--- config.mk ---
export PLATFORM = asap7
export DESIGN_NAME = sat_counter
export DESIGN_NICKNAME = d
export VERILOG_FILES = /design/src/rtl/seq_alu_result_checker_sat_counter.sv
export SDC_FILE = /design/constraint.sdc
export NUM_CORES = 1
export LEC_CHECK = 0
export BUFFER_PORTS_ARGS = -buffer_cell BUFx2_ASAP7_75t_R
export CAP_MARGIN = 20
export CORE_MARGIN = 3
export CORE_UTILIZATION = 48
export CORNER = TC
export DETAILED_ROUTE_END_ITERATION = 12
export GPL_ROUTABILITY_DRIVEN = 0
export PLACE_DENSITY = 0.72
export SLEW_MARGIN = 10
export SYNTH_ARGS = -nofsm -noshare
export SYNTH_HDL_FRONTEND = slang
export SYNTH_SLANG_ARGS = --single-unit
--- constraint.sdc ---
# times in ps, capacitances in fF
create_clock -name clk -period 380 [get_ports clk]
set_input_delay 76 -clock clk [delete_from_list [all_inputs] [get_ports clk]]
set_output_delay 76 -clock clk [all_outputs]
set_load 2 [all_outputs]
--- src/rtl/seq_alu_result_checker_sat_counter.sv ---
// rtl/seq_alu_result_checker_sat_counter.sv - saturating up-counter with synchronous clear
module sat_counter #(
    parameter int W = 16
) (
    input  logic         clk,
    input  logic         rst,
    input  logic         inc,
    input  logic         clr,
    output logic [W-1:0] count
);

    // Clear wins over increment; the count sticks at all-ones instead of wrapping
    always_ff @(posedge clk or negedge rst) begin
        if (!rst) begin
            count <= '0;
        end else if (clr) begin
            count <= '0;
        end else if (inc && (count != {W{1'b1}})) begin
            count <= count + W'(1);
        end
    end

endmodule

Word-level counts from Yosys, hierarchy flattened
Index checks and enable logic that the tools add are counted.
{"block": "totals", "regBits": 16, "input_bits": 4, "output_inout_bits": 16, "elab_cells": 7}
{"block": "op_classes", "add_sub_neg": 1, "n_eq_ne": 1, "mux": 2, "reduce_logical": 2}
{"cell": "$mux 16", "count": 2}
{"cell": "$add 16x1->16 const B", "count": 1}
{"cell": "$ne 16x16->1 const B", "count": 1}
{"cell": "$reduce_bool 2->1", "count": 1}
{"cell": "$logic_and 1x1->1", "count": 1}

Logic depth before layout (Yosys ltp)
Gate-level depths: netlist of run 1.
{"block": "logic_depth", "word_depth": 4, "depth_mapped": 6, "mapped_depth_nobuf": 5}

Worst setup path after synthesis of run 1
Ideal clock, no wire load.
{"block": "synth_timing", "path_type": "register -> register", "from": "reg count[0]", "to": "reg count[10]", "setup_ps": 28.6, "t_arrival_ps": 251.6, "required_ps": 351.4, "setup_slack_ps": 99.7, "path_stages_with_launch": 7, "n_path_buf": 1, "period_less_slack_ps": 280.3, "cell_sequence": "DFFASRHQNx1 > BUFx6f > OR4x1 > OR3x2 > OR3x1 > OR2x2 > AOI211x1"}
{"block": "synth_via", "elab_chain_len": 3, "word_cells_on_any_way": 6, "classes_between": "add/sub (1); eq/ne (1); mux (2); reduce/logical (2)"}
{"element": "start: declaration", "line": "9", "rtl": "output logic [W-1:0] count"}
{"element": "start signal: assignment", "line": "19", "rtl": "count <= count + W'(1);"}
{"element": "$add 16x1->16 or $ne 16x16->1 (tied branches)", "line": "19, 18"}
{"element": "$mux 16 or $logic_and 1x1->1 (tied branches)", "line": "18", "rtl": "end else if (inc && (count != {W{1'b1}})) begin"}
{"element": "$mux 16 or $reduce_bool 2->1 (tied branches)"}
Several ways; a longest one is shown, not always the timed one. The select of a mux whose other input is x is not followed.
A chain may end at the register's enable or synchronous reset.

Worst setup path after layout of run 1
Ends and elaborated chain as after synthesis.

==> impl_metrics.tcl, run 1 <==
set metrics [dict create \
    r2r_cells 5 \
    worstMarginPinSlew_ps 97.96 \
    grt_pass1_wl_um 396 \
    die-height_um 11.13 \
    postRouteAntennaNets 0 \
    post-route-min-period_ps 299.9 \
    grt_setup_unrepaired "false" \
    gr-total-overflow 0 \
    startpoint_type "flip-flop" \
    grt_max_degree 17 \
    wl_per_cell_um 1.564 \
    grt_pass1_vias 871 \
    path_class "flip-flop to flip-flop" \
    yosysSeqAreaShare 0.4798 \
    gr-usage-all-layers 0.02490 \
    cts_htree_levels 1 \
    synthToLayoutAreaGrowth_pct 25.83 \
    firstDrtPassIters 3 \
    ios 20 \
    r2r_slack_ps 80 \
    clk_latency_ps 44 \
    clock_path_buffers 2 \
    power_density_mw_per_mm2 4278 \
    period_share 0.7892 \
    cts_resized 0 \
    worstPathRequired_ps 405 \
    cts_tree "done" \
    nets 134 \
    worstPathArrival_ps 325 \
    ir_drop_uv 1820 \
    regToRegStartpoint "count[0]$_DFFE_PN0P_" \
    initial_utilization 0.5124 \
    top_regs "count: 16 flops" \
    ys_ff_latch 16 \
    std_cell_rows 18 \
    relSlewSlack 0.6939 \
    ys_top_cells_by_area "DFFASRHQNx1 (48%), INVx1 (6.2%), OR4x1 (5.7%)" \
    synth_ff_type "DFFASRHQNx1" \
    port_buffers 19 \
    yosysTopAreaCellShare 0.4798 \
    hold_buffers 0 \
    vias 903 \
    drive_gt1_frac 0.2636 \
    postCtsSetupRepairBufs 0 \
    min_path_type "input pin to async pin" \
    endpoint_kind "flip-flop" \
    hpwlAfterDp_um 211.3 \
    synth_common_cells "INVx1 (18), DFFASRHQNx1 (16), AND3x1 (8)" \
    routed_wl_um 258 \
    timing.rr.end "count[10]$_DFFE_PN0P_" \
    whs_ps 32.16 \
    coreArea_um2 24.67 \
    largest_reg_flops 16 \
    cts_buffers 3 \
    postSynthCellCount 93 \
    fin_tns_setup_ps 0 \
    syn_avg_cell_area_um2 0.1359 \
    setup_viol 0 \
    hold_viol_final 0 \
    clkTransAtPathRegs_ps 29 \
    root_buffer "BUFx2" \
    drt_iter0_drc 5 \
    yosysMostFrequentCell "INVx1" \
    drc 0 \
    maxSlewViolCount 0 \
    dieArea_um2 123.9 \
    p_leak_nw 11.24 \
    synth_area_um2 12.64 \
    fmax_mhz 3335 \
    top_register "count" \
    clock-sinks 16 \
    synthArstFlopShare 1.000 \
    status "complete, no violations" \
    yosys.area.top_type "DFFASRHQNx1" \
    cap_viol_max_count 0 \
    die_x_um 11.13 \
    yosysUniqueCellTypes 23 \
    antennaDiodeCount 0 \
    crit_fanout 7 \
    yosysWarnings 1 \
    vias_per_cell 5.473 \
    fin_worst_skew_ps 3.552 \
]
critical path: stages (launching register included):
cell and delay [ps]:
DFFASRHQNx1 90, OR4x1 59, OR3x2 48, OR3x1 39, OR2x2 29, AOI211x1 15
worst max path at each step:
stage | to | startpoint | cells after the start | slack [ps]
after global routing | count[10]$_DFFE_PN0P_ | count[0]$_DFFE_PN0P_ | 5 | 72
after detailed placement | count[10]$_DFFE_PN0P_ | count[0]$_DFFE_PN0P_ | 5 | 82
after floorplan | count[10]$_DFFE_PN0P_ | count[0]$_DFFE_PN0P_ | 6 | 100
after CTS | count[10]$_DFFE_PN0P_ | count[0]$_DFFE_PN0P_ | 5 | 82
after global placement | count[10]$_DFFE_PN0P_ | count[0]$_DFFE_PN0P_ | 5 | 84
final | count[10]$_DFFE_PN0P_ | count[0]$_DFFE_PN0P_ | 5 | 80
final cells by class:
cell class | count | area [um2]
clock buffers | 4 | 0.3937
well taps | 36 | 1.050
multi-input cells | 56 | 5.526
repair buffers | 19 | 1.385
inverters | 18 | 0.7873
fillers | 150 | 8.763
tie cells | 16 | 0.6998
flip-flops and latches | 16 | 6.065
cells by family after synthesis:
family | share of synthesized area
AND/OR/NAND/NOR | 0.2895
buffers and inverters | 0.07958
flip-flops | 0.4798
AO/OA/AOI/OAI | 0.1211
XOR/XNOR | 0.02653
other | 0.003460
layer usage:
metal  GRT usage  vias up  wire, um  share of wire
M4       0.01841       12        34           0.13
M6             0        0         0              0
M2       0.04924      477        92           0.36
M3       0.04532       53       116           0.45
M7             0        -         0              0
M5      0.009446        0        14          0.054
M1             -      361         -              -
cell usage in the layout (no fill, tap or decap), types with 3 or more instances in the layout:
| cell | netlist | layout |
|---|---|---|
| AND2x2 | 3 | 3 |
| AND3x1 | 8 | 8 |
| AO21x1 | 5 | 5 |
| BUFx2 | 1 | 22 |
| DFFASRHQNx1 | 16 | 16 |
| INVx1 | 18 | 18 |
| NAND2x1 | 7 | 7 |
| NOR2x1 | 3 | 3 |
| OAI21x1 | 4 | 4 |
| OR3x1 | 7 | 7 |
| OR4x1 | 7 | 7 |
| TIEHIx1 | 1 | 16 |
through the flow:
step	power, W	instance area, um2	instances	setup WS [ps]	util
global route	0.00007016	15.91	165	71.82	0.6448
detailed placement	0.00003640	15.51	161	82.37	0.6288
CTS	0.00006831	15.91	165	82.11	0.6448
finish	0.00006805	15.91	165	80.11	0.6448
global placement	0.00003633	15.51	161	84.19	0.6288
floorplan	0.00003455	13.30	108	99.71	-
report_power, final:
part           internal (W)  switching [W]    total, W
clock             0.0000169      0.0000157   0.0000327
sequential        0.0000280     0.00000101   0.0000290
combinational    0.00000180     0.00000455  0.00000636
total             0.0000467      0.0000213   0.0000681
Power figures use the tool's default switching activity.
==> run 2: changes to the inputs <==
- PLACE_DENSITY: 0.72 -> 0.75
- clock period: 380 -> 240 ps (I/O delays scaled with it)
==> impl_metrics.tcl, run 2 (same netlist as run 1, synthesis figures left out) <==
set metrics [dict create \
    status "finished, violations left" \
    violations "setup timing" \
    top_register "count" \
    path_class "flip-flop to flip-flop" \
    startpoint_type "flip-flop" \
    place_area_um2 17.15 \
    nets 155 \
    grt_setup_unrepaired "true" \
    grt_pass1_vias 1006 \
    firstDrtPassIters 2 \
    worstPathRequired_ps 269 \
    cts_tree "done" \
    synthToLayoutAreaGrowth_pct 41.64 \
    fin_area_um2 17.90 \
    vias_per_cell 5.457 \
    ios 20 \
    postRouteAntennaNets 0 \
    nFillCells 138 \
    min_path_type "input pin to async pin" \
    std_cell_rows 18 \
    final_cell_mix "BUFx2 (22), BUFx3 (20), INVx1 (18)" \
    antennaDiodeCount 0 \
    crit_fanout 6 \
    post-route-min-period_ps 265.5 \
    maxSlewViolCount 0 \
    largest_reg_flops 16 \
    period_share 1.106 \
    ir_drop_uv 3043 \
    fin_worst_skew_ps 3.884 \
    root_buffer "BUFx2" \
    wl_per_cell_um 1.543 \
    fmax_mhz 3767 \
    setup_slack_ps -25.46 \
    hold_viol_final 0 \
    drc 0 \
    gr-total-overflow 0 \
    drt_iter0_drc 10 \
    die_x_um 11.13 \
    dp_slack_ps -28.41 \
    dieArea_um2 123.9 \
    die-height_um 11.13 \
    drive_gt1_frac 0.3933 \
    cts_htree_levels 1 \
    hpwlAfterDp_um 232.2 \
    port_buffers 19 \
    coreArea_um2 24.67 \
    vias 1015 \
    initial_utilization 0.5124 \
    setup_viol 12 \
    p_leak_nw 15.40 \
    cap_viol_max_count 0 \
    grt_pass1_wl_um 458 \
    gr-usage-all-layers 0.02878 \
    top_regs "count: 16 flops" \
    worstMarginPinSlew_ps 100.1 \
    cts_buffers 3 \
    layout_commonest_cell "BUFx2" \
    endpoint_kind "flip-flop" \
    power_density_mw_per_mm2 6144 \
    clock_path_buffers 2 \
    clock-sinks 16 \
    grt_max_degree 17 \
    worstPathArrival_ps 295 \
    routed_wl_um 287 \
    relSlewSlack 0.6872 \
    clk_latency_ps 45 \
    clkTransAtPathRegs_ps 30 \
]
-- run 2: changes by cell type in the layout (fill, tap and decap cells not counted) --
cell | before | now
BUFx3 | 0 | 20
NOR2x1 | 3 | 2
NOR2x2 | 0 | 2
AO21x1 | 5 | 2
AO21x2 | 0 | 3
-- run 2: timing repair --
action,in CTS,in global routing
resized for setup,3,1
endpoints found under the setup margin,14,15
pin swaps,12,9
hold buffers,0,0
cloned,1,0
setup buffers,2,0
-- run 2: final timing paths --
kind                                  startpoint                     to  slack (ps)  cells past startpoint
min reg2reg                count[15]$_DFFE_PN0P_  count[15]$_DFFE_PN0P_          72                      2
max                         count[1]$_DFFE_PN0P_  count[10]$_DFFE_PN0P_         -25                      5
min in group clk                             clr  count[15]$_DFFE_PN0P_          12                      2
max reg2reg                 count[1]$_DFFE_PN0P_  count[10]$_DFFE_PN0P_         -25                      5
min                                          rst   count[5]$_DFFE_PN0P_           5                      1
max in group asynchronous                    rst  count[11]$_DFFE_PN0P_         214                      1
-- run 2: report_power, final --
group	switching, W	internal (W)
Sequential	0.000000489	0.0000443
Combinational	0.00000867	0.00000417
Clock	0.0000255	0.0000268
-- run 2: layer usage --
layer  part of all wire  global-route usage  wire length (um)  up-vias
M6                    0                   0                 0        0
M1                    -                   -                 -      403
M4                0.080             0.01486                23       15
M2                 0.35             0.05278               100      549
M5                0.056             0.01140                16        0
M7                    0                   0                 0        -
M3                 0.51             0.06043               146       48
-- run 2: cell type report --
type	instances	area, um2	area share
flip-flops and latches	16	6.065	0.3388
clock buffers	4	0.3937	0.02199
repair buffers	39	3.135	0.1751
well taps	36	1.050	0.05863
tie cells	16	0.6998	0.03909
inverters	18	0.7873	0.04397
multi-input cells	57	5.774	0.3225
-- run 2: metrics by stage --
| stage | hold WS [ps] | power [W] | TNS (ps) | cells | utilization |
|---|---|---|---|---|---|
| 2_1_floorplan | 26.84 | 0.00005470 | -207.1 | 108 | - |
| 4_1_cts | 5.262 | 0.0001104 | -164.5 | 186 | 0.7234 |
| 6_report | 4.937 | 0.0001100 | -173.0 | 186 | 0.7258 |
| 5_1_grt | 4.092 | 0.0001141 | -246.2 | 186 | 0.7258 |
| 3_5_place_dp | 58.93 | 0.00005920 | -167.6 | 179 | 0.6950 |
| 3_3_place_gp | 58.51 | 0.00005904 | -126.3 | 179 | 0.6950 |
-- run 2: critical path: stages (launching register included) --
cell,delay (ps)
DFFASRHQNx1,66
OR4x1,53
OR3x2,48
OR3x1,38
OR2x2,28
AOI211x1,16
==> run 3: changes to the inputs <==
- CORE_UTILIZATION: 48 -> 40
- PLACE_DENSITY: 0.75 -> 0.65
==> impl_metrics.tcl, run 3 (same netlist as run 1, synthesis figures left out) <==
set metrics [dict create \
    place_area_um2 17.12 \
    violations "setup timing" \
    clock-sinks 16 \
    setup_viol 12 \
    clock_path_buffers 2 \
    layout_commonest_cell "BUFx3" \
    startpoint_type "flip-flop" \
    endpoint_kind "flip-flop" \
    cap_viol_max_count 0 \
    gr-usage-all-layers 0.02705 \
    drc 0 \
    cts_buffers 3 \
    whs_ps 4.423 \
    vias 998 \
    grt_setup_unrepaired "true" \
    routed_wl_um 297 \
    hpwlAfterDp_um 234.2 \
    drt_iter0_drc 25 \
    hold_viol_final 0 \
    initial_utilization 0.4430 \
    worstMarginPinSlew_ps 102.8 \
    hold_buffers 0 \
    coreArea_um2 28.53 \
    vias_per_cell 5.198 \
    synthToLayoutAreaGrowth_pct 44.87 \
    finalPower_w 0.0001102 \
    worstPathArrival_ps 294 \
    relSlewSlack 0.6788 \
    top_register "count" \
    gr-total-overflow 0 \
    clk_latency_ps 44 \
    multi_input_area_um2 5.715 \
    grt_pass1_vias 1013 \
    final_cell_mix "BUFx3 (23), BUFx2 (22), INVx1 (18)" \
    fin_worst_skew_ps 3.224 \
    ios 20 \
    power_density_mw_per_mm2 6019 \
    antennaDiodeCount 0 \
    clkTransAtPathRegs_ps 29 \
    drive_gt1_frac 0.4026 \
    maxSlewViolCount 0 \
    wl_per_cell_um 1.547 \
    post-route-min-period_ps 265.8 \
    min_path_type "input pin to async pin" \
    ir_drop_uv 3555 \
    top_regs "count: 16 flops" \
    p_leak_nw 16.29 \
    period_share 1.107 \
    root_buffer "BUFx2" \
    crit_fanout 3 \
    dieArea_um2 135.0 \
    largest_reg_flops 16 \
    grt_max_degree 17 \
    worstPathRequired_ps 268 \
    setup_slack_ps -25.75 \
    status "finished, violations left" \
    fin_area_um2 18.31 \
    nets 159 \
    cts_htree_levels 1 \
    fmax_mhz 3763 \
    cts_tree "done" \
    path_class "flip-flop to flip-flop" \
    die-height_um 11.62 \
    nFillCells 176 \
    postRouteAntennaNets 0 \
    port_buffers 19 \
    grt_pass1_wl_um 474 \
    std_cell_rows 19 \
    die_x_um 11.62 \
    firstDrtPassIters 2 \
    seqCellArea_um2 6.065 \
]
==> run 3: cell types whose count changed in the layout (fill, tap and decap cells not counted), sizes merged <==
cell and delta:
BUF +4
==> run 3: what timing repair did <==
item                                    CTS  global route
cloned                                    1             0
pin swaps                                 3             8
gates resized for setup                   2             1
endpoints found under the setup margin   13            15
endpoints found under the hold margin     0             0
setup buffers                             3             4
==> run 3: final cells by class <==
type / instances / area share
repair buffers: 43 / 0.1935
clock buffers: 4 / 0.02150
flip-flops and latches: 16 / 0.3312
tie cells: 16 / 0.03822
multi-input cells: 57 / 0.3121
well taps: 38 / 0.06051
inverters: 18 / 0.04299
==> run 3: final timing paths <==
kind / startpoint / endpoint / slack, ps / cells past startpoint
worst max-delay path: count[2]$_DFFE_PN0P_ / count[6]$_DFFE_PN0P_ / -26 / 6
worst min-delay path: rst / count[0]$_DFFE_PN0P_ / 4 / 1
worst max register to register: count[2]$_DFFE_PN0P_ / count[6]$_DFFE_PN0P_ / -26 / 6
worst min register to register: count[15]$_DFFE_PN0P_ / count[15]$_DFFE_PN0P_ / 71 / 2
max in group asynchronous: rst / count[8]$_DFFE_PN0P_ / 214 / 1
min in group clk: clr / count[15]$_DFFE_PN0P_ / 13 / 2
==> run 3: per-stage QoR <==
step / TNS [ps] / setup slack, ps / util / std cells
floorplan: -207.1 / -35.84 / - / 108
global placement: -133.2 / -23.32 / 0.5999 / 180
detailed placement: -173.4 / -29.50 / 0.5999 / 180
CTS: -175.4 / -28.15 / 0.6270 / 188
global route: -249.3 / -32.02 / 0.6418 / 192
finish: -145.4 / -25.75 / 0.6418 / 192
==> run 3: critical path: stages, from the launching register on <==
cell and delay, ps:
DFFASRHQNx1 65, OR4x1 48, BUFx3 25, OR4x1 33, AO21x2 31, XNOR2x2 30, AND2x2 19
==> run 3: power by group <==
group | internal, W | switching [W]
registers | 0.0000443 | 0.000000442
clock network | 0.0000268 | 0.0000252
logic | 0.00000453 | 0.00000885
total | 0.0000757 | 0.0000345
==> run 3: routing by layer <==
layer,vias to the layer above,GRT usage,part of all wire,routed length [um]
M2,529,0.05141,0.36,106
M3,48,0.05462,0.48,144
M4,10,0.01784,0.12,35
M1,411,-,-,-
M7,-,0,0,0
M6,0,0,0,0
M5,0,0.007960,0.034,10
